$ cat src/rtl/cdb_arbiter.sv
// cdb_arbiter: shares the single result broadcast bus (CDB) between the ALU
// and the load/store buffer. Each producer feeds a small FIFO; a round-robin
// grant over the FIFO heads drives one registered {tag,value} per cycle.
// Tag 0 means "no broadcast".
// Optional feature: define CDB_BYPASS_EN to let a live input whose FIFO is
// empty win arbitration and go straight to the bus (latency 1 instead of 2).
module cdb_arbiter #(
    parameter int unsigned DEPTH     = 4,
    parameter int unsigned ROB_TAG_W = 4,
    parameter int unsigned DATA_W    = 32
) (
    input  logic                 clk,
    input  logic                 rst,
    input  logic                 rdy,
    input  logic                 in_misbranch,
    input  logic [ROB_TAG_W-1:0] in_alu_tag,
    input  logic [DATA_W-1:0]    in_alu_value,
    input  logic [ROB_TAG_W-1:0] in_lsb_tag,
    input  logic [DATA_W-1:0]    in_lsb_value,
    output logic                 out_alu_stall,
    output logic                 out_lsb_stall,
    output logic [ROB_TAG_W-1:0] out_cdb_tag,
    output logic [DATA_W-1:0]    out_cdb_value,
    output logic                 out_overflow
);

    localparam int unsigned PTR_W = (DEPTH > 1) ? $clog2(DEPTH) : 1;
    localparam int unsigned CNT_W = PTR_W + 1;

    typedef enum logic {
        SRC_ALU = 1'b0,
        SRC_LSB = 1'b1
    } src_e;

    // Index 0 = ALU, index 1 = LSB throughout.
    logic [ROB_TAG_W-1:0] tag_mem [2][DEPTH];
    logic [DATA_W-1:0]    val_mem [2][DEPTH];
    logic [PTR_W-1:0]     rd_ptr  [2];
    logic [PTR_W-1:0]     wr_ptr  [2];
    logic [CNT_W-1:0]     count   [2];
    src_e                 last_grant;

    logic [ROB_TAG_W-1:0] in_tag [2];
    logic [DATA_W-1:0]    in_val [2];

    logic [1:0]           nonempty;
    logic [1:0]           cand;
    logic [1:0]           sel;
    logic [1:0]           pop;
    logic [1:0]           push_ok;
    logic [1:0]           push_drop;
    logic                 grant_valid;
    logic                 contention;
    src_e                 winner;
    logic [ROB_TAG_W-1:0] grant_tag;
    logic [DATA_W-1:0]    grant_val;

    assign in_tag[0] = in_alu_tag;
    assign in_tag[1] = in_lsb_tag;
    assign in_val[0] = in_alu_value;
    assign in_val[1] = in_lsb_value;

    assign out_alu_stall = (count[0] >= CNT_W'(DEPTH - 1));
    assign out_lsb_stall = (count[1] >= CNT_W'(DEPTH - 1));

    // Round-robin grant over the candidates, then per-FIFO pop/push decisions.
    always_comb begin
        nonempty    = '0;
        cand        = '0;
        sel         = '0;
        pop         = '0;
        push_ok     = '0;
        push_drop   = '0;
        grant_valid = 1'b0;
        contention  = 1'b0;
        winner      = SRC_ALU;
        grant_tag   = '0;
        grant_val   = '0;

        for (int unsigned p = 0; p < 2; p++) begin
            nonempty[p] = (count[p] != '0);
`ifdef CDB_BYPASS_EN
            cand[p] = nonempty[p] || (in_tag[p] != '0);
`else
            cand[p] = nonempty[p];
`endif
        end

        grant_valid = |cand;
        contention  = &cand;
        if (contention)
            winner = (last_grant == SRC_LSB) ? SRC_ALU : SRC_LSB;
        else if (cand[0])
            winner = SRC_ALU;
        else
            winner = SRC_LSB;

        sel[0] = grant_valid && (winner == SRC_ALU);
        sel[1] = grant_valid && (winner == SRC_LSB);

        for (int unsigned p = 0; p < 2; p++) begin
            // A winning input with an empty FIFO is broadcast directly and
            // must not also be enqueued.
            logic req;
            logic full;
            pop[p] = sel[p] && nonempty[p];
            req    = (in_tag[p] != '0) && !(sel[p] && !nonempty[p]);
            full   = (count[p] == CNT_W'(DEPTH));
            push_ok[p]   = req && (!full || pop[p]);
            push_drop[p] = req && full && !pop[p];
            if (sel[p]) begin
                if (nonempty[p]) begin
                    grant_tag = tag_mem[p][rd_ptr[p]];
                    grant_val = val_mem[p][rd_ptr[p]];
                end else begin
                    grant_tag = in_tag[p];
                    grant_val = in_val[p];
                end
            end
        end
    end

    // FIFO state, round-robin pointer and the registered broadcast.
    always_ff @(posedge clk) begin
        if (rst) begin
            for (int unsigned p = 0; p < 2; p++) begin
                rd_ptr[p] <= '0;
                wr_ptr[p] <= '0;
                count[p]  <= '0;
            end
            last_grant    <= SRC_LSB;
            out_cdb_tag   <= '0;
            out_cdb_value <= '0;
            out_overflow  <= 1'b0;
        end else if (rdy) begin
            if (in_misbranch) begin
                for (int unsigned p = 0; p < 2; p++) begin
                    rd_ptr[p] <= '0;
                    wr_ptr[p] <= '0;
                    count[p]  <= '0;
                end
                last_grant  <= SRC_LSB;
                out_cdb_tag <= '0;
            end else begin
                for (int unsigned p = 0; p < 2; p++) begin
                    if (push_ok[p]) begin
                        tag_mem[p][wr_ptr[p]] <= in_tag[p];
                        val_mem[p][wr_ptr[p]] <= in_val[p];
                        wr_ptr[p] <= wr_ptr[p] + PTR_W'(1);
                    end
                    if (pop[p])
                        rd_ptr[p] <= rd_ptr[p] + PTR_W'(1);
                    count[p] <= count[p] + CNT_W'(push_ok[p]) - CNT_W'(pop[p]);
                end
                if (contention)
                    last_grant <= winner;
                if (grant_valid) begin
                    out_cdb_tag   <= grant_tag;
                    out_cdb_value <= grant_val;
                end else begin
                    out_cdb_tag <= '0;
                end
                if (|push_drop)
                    out_overflow <= 1'b1;
            end
        end
    end

endmodule

$ cat config.mk
export PLATFORM = asap7
export DESIGN_NAME = cdb_arbiter
export DESIGN_NICKNAME = d
export VERILOG_FILES = /design/src/rtl/cdb_arbiter.sv
export SDC_FILE = /design/constraint.sdc
export NUM_CORES = 1
export LEC_CHECK = 0
export CORE_ASPECT_RATIO = 0.7
export CORE_MARGIN = 0.75
export CORE_UTILIZATION = 50
export CORNER = TC
export DETAILED_ROUTE_END_ITERATION = 7
export DONT_BUFFER_PORTS = 1
export GPL_TIMING_DRIVEN = 0
export PLACE_DENSITY = 0.7
export SLEW_MARGIN = 20
export SYNTH_ARGS = -nofsm -noshare
export SYNTH_HDL_FRONTEND = slang
export SYNTH_SLANG_ARGS = --single-unit
$ cat constraint.sdc
# times in ps, capacitances in fF
create_clock -name clk -period 750 [get_ports clk]
set_clock_uncertainty 15 [all_clocks]
set_input_delay 150 -clock clk [delete_from_list [all_inputs] [get_ports clk]]
set_output_delay 150 -clock clk [all_outputs]
set_load 3 [all_outputs]
==> impl_metrics.json <==
{
  "resized_gates_after_cts": 0,
  "final-instance-count-excl-fill": 2000,
  "synth.yosys.warnings": 1,
  "maxCapViolations": 0,
  "grt.overflow.total": 0,
  "leakagePower_nw": 234,
  "synth-seq-cells": 340,
  "grt_start_max_net_pins": 26,
  "coreArea_um2": 457,
  "outcome": "completed",
  "category_of_the_critical_setup_timing_path": "reg -> out",
  "number_of_instances_in_the_placed_design": 1967,
  "place_worst_setup_slack_ps": 326,
  "tightest_slew_ps": 81.6,
  "n_antenna_cell": 0,
  "num_rows": 66,
  "synth.largest_area_cell": "DFFHQNx1_ASAP7_75t_R",
  "fin_util_pct": 53.2,
  "m2Wirelength_um": 2280,
  "rr_startpoint": "count[0][0]",
  "total_of_endpoints_with_negative_setup_slack_in_the_final_report": 0,
  "power_per_cell_area_nw_per_um2": 6330,
  "clock-root-buffer": "BUFx8_ASAP7_75t_R",
  "post_synthesis_sequential_area_ratio_pct": 43.0,
  "route.m3.wl_um": 2250,
  "initial_core_utilization_pct": 50.5,
  "via_count_of_the_first_global_routing_pass": 13719,
  "postSynthAreaPerCell_um2": 0.128,
  "cts_tree": "done",
  "globalRouteTotalUtil_pct": 11.7,
  "postCtsHoldBufs": 0,
  "timing.final.ws_setup_ps": 335,
  "final.min_clock_period_ps": 415,
  "fin_hold_ws_ps": 46.7,
  "cp-startpoint": "count[0][0]",
  "grt_util_m2_pct": 31.0,
  "postPlaceCellArea_um2": 236,
  "die_area_um2": 529,
  "cts.repair_timing.setup_buffer_count": 0,
  "total_power_mw": 1.54,
  "delay_contributed_by_the_slowest_stage_of_the_critical_path_ps": 77,
  "gp_congestion": 0.571,
  "cts.path.max_buffers": 3,
  "post-route-drc-count": 0,
  "timing.final.crit_share_pct": 55.3,
  "ir_worst_vdd_uv": 2380,
  "synth.distinct_cells": 34,
  "routed_via_density": 7.83,
  "timing.reg2reg.worst_path_depth": 9,
  "ios": 115,
  "cts.sink_count": 340,
  "timing.critical_path.slowest_stage_cell": "DFFHQNx1_ASAP7_75t_R",
  "drt_iter0_drc": 446,
  "detailroute.wirelength.m4_um": 509,
  "grt_first_pass_wirelength_um": 7790,
  "grt_setup_unrepaired": "false",
  "cp_capture_type": "output port",
  "use_m4_pct": 3.00,
  "hold_path_class": "reg -> reg",
  "areaGrowthSynthToFinish_pct": 5.40,
  "min_delay_path_depth": 1,
  "rr_endpoint": "count[0][5]",
  "finalMaxSlewViolations": 0,
  "arrival_ps": 250,
  "detailedPlacementHpwl_um": 3830,
  "detail_route.first_pass.iterations": 4,
  "synth.cell_area_um2": 231,
  "report.final.hold_viol_count": 0,
  "synthesis.nets": 1878,
  "wl_per_cell_um": 2.62,
  "drive_above_1_share_pct": 28.2,
  "grt_most_used_layer": "M2",
  "final_nets": 1899,
  "cts-buffers-inserted": 19,
  "detail-route-antenna-nets": 0,
  "hold_path_end": "out_overflow",
  "clkLatencyLatePin_ps": 90,
  "clk_pin_slew_ps": 17,
  "max-slew-margin-rel_pct": 74.5,
  "timing.setup.tns_ps": 0,
  "cts_max_level": 1,
  "synth_top_cell_area_share_pct": 43.0,
  "synthTopCellsByArea": "DFFHQNx1_ASAP7_75t_R (43%), NAND2x1_ASAP7_75t_R (11%), OA21x2_ASAP7_75t_R (8.1%), OA211x2_ASAP7_75t_R (7.4%), AO21x1_ASAP7_75t_R (7.3%)",
  "setup.worst_path.start_class": "flip-flop",
  "worstPathMaxFanout": 7,
  "hold_start": "out_overflow",
  "die_h_um": 19.5,
  "cp.required_ps": 585,
  "max_freq_ghz": 2.41,
  "path_cells": "INVx1 -> AO21x1",
  "grt_m3_usage_pct": 20.7,
  "via_count": 15650,
  "drt_wl_total_um": 5240,
  "finish.instance_area_um2": 243,
  "die_x_um": 27.2,
  "ff2ff_setup_slack_ps": 357,
  "post_synth_inst_count": 1801,
  "placement.io_buffers": 0
}
[power breakdown]
group	switching [mW]	leakage, nW	internal [mW]	total (mW)
clock	0.190	11.6	0.202	0.392
combinational	0.199	147	0.215	0.414
sequential	0.0642	75.0	0.671	0.736
total	0.453	234	1.09	1.54
[routing by layer]
layer | share of wire, % | up-vias
M1 | - | 5972
M2 | 44 | 8657
M3 | 43 | 873
M4 | 9.7 | 146
M5 | 3.9 | 2
M6 | 0 | 0
M7 | 0 | -
[critical path, delay by kind of cell, from the launching register on]
kind,cells,cell delay [ps]
buf+inv,1,37
compound gates,1,43
flops,1,77
[cells by family (layout without fill, tap and decap cells)]
group | Yosys count | after routing | share of synthesized area (%)
buffers and inverters | 333 | 366 | 10.2
DFF | 340 | 340 | 43.0
and+or+nand+nor | 569 | 569 | 21.9
adders and majority gates | 1 | 1 | 0.0884
AOI/OAI and AO/OA | 555 | 555 | 24.6
xor gates and xnor gates | 3 | 3 | 0.208
[final cells by class]
class	instances	area (um^2)
Clock inverter	7	0.569
Fill cell	2435	214
Buffer	135	14.8
Clock buffer	26	7.06
Inverter	198	8.69
Sequential cell	340	99.1
Multi-Input combinational cell	1128	108
Tap cell	166	4.84
[worst max-delay path by stage]
stage                           end  slack (ps)
finish                out_alu_stall         335
global route          out_alu_stall         327
CTS                   out_alu_stall         336
detailed placement  val_mem[0][235]         326
global placement    val_mem[0][163]         328
floorplan           val_mem[0][129]         367
[registers in the layout, summed over array words and instances (netlist names)]
register,cells
out_cdb_value,32
out_overflow,1
rd_ptr,4
count,6
val_mem,256
wr_ptr,4
out_cdb_tag,4
last_grant,1
tag_mem,32
[cells in the mapped netlist (all sizes together)]
library cell	n
DFFHQN	340
AO32	9
OR4	4
OR2	4
FA	1
INV	198
OAI21	9
AND5	1
AND2	3
OR3	68
OR5	5
NAND2	291
AO21	192
AOI21	6
OAI22	1
OA21	184
NOR2	178
XNOR2	3
OA211	147
AOI211	1
OA31	1
BUF	135
NOR3	1
AND4	7
NAND3	2
AND3	5
OA33	4
AO221	1
[placed cells by master (no fill, tap or decap), types with 2 or more instances in the layout]
| master | instances |
|---|---|
| OR2x2_ASAP7_75t_R | 4 |
| OA211x2_ASAP7_75t_R | 147 |
| INVx5_ASAP7_75t_R | 2 |
| INVx2_ASAP7_75t_R | 2 |
| INVx3_ASAP7_75t_R | 5 |
| AO21x1_ASAP7_75t_R | 192 |
| NAND2x1_ASAP7_75t_R | 291 |
| BUFx12f_ASAP7_75t_R | 16 |
| NOR2x1_ASAP7_75t_R | 178 |
| BUFx2_ASAP7_75t_R | 78 |
| AO32x1_ASAP7_75t_R | 9 |
| OR5x1_ASAP7_75t_R | 5 |
| BUFx16f_ASAP7_75t_R | 16 |
| BUFx4f_ASAP7_75t_R | 10 |
| OA21x2_ASAP7_75t_R | 184 |
| BUFx10_ASAP7_75t_R | 3 |
| OA33x2_ASAP7_75t_R | 4 |
| BUFx3_ASAP7_75t_R | 14 |
| AND3x1_ASAP7_75t_R | 5 |
| OR4x1_ASAP7_75t_R | 4 |
| AND4x1_ASAP7_75t_R | 7 |
| OR3x1_ASAP7_75t_R | 68 |
| AND2x2_ASAP7_75t_R | 3 |
| DFFHQNx1_ASAP7_75t_R | 340 |
| AOI21x1_ASAP7_75t_R | 6 |
| BUFx6f_ASAP7_75t_R | 20 |
| INVx1_ASAP7_75t_R | 196 |
| XNOR2x2_ASAP7_75t_R | 3 |
| BUFx8_ASAP7_75t_R | 3 |
| OAI21x1_ASAP7_75t_R | 9 |
(Power assumes the default switching activity.)
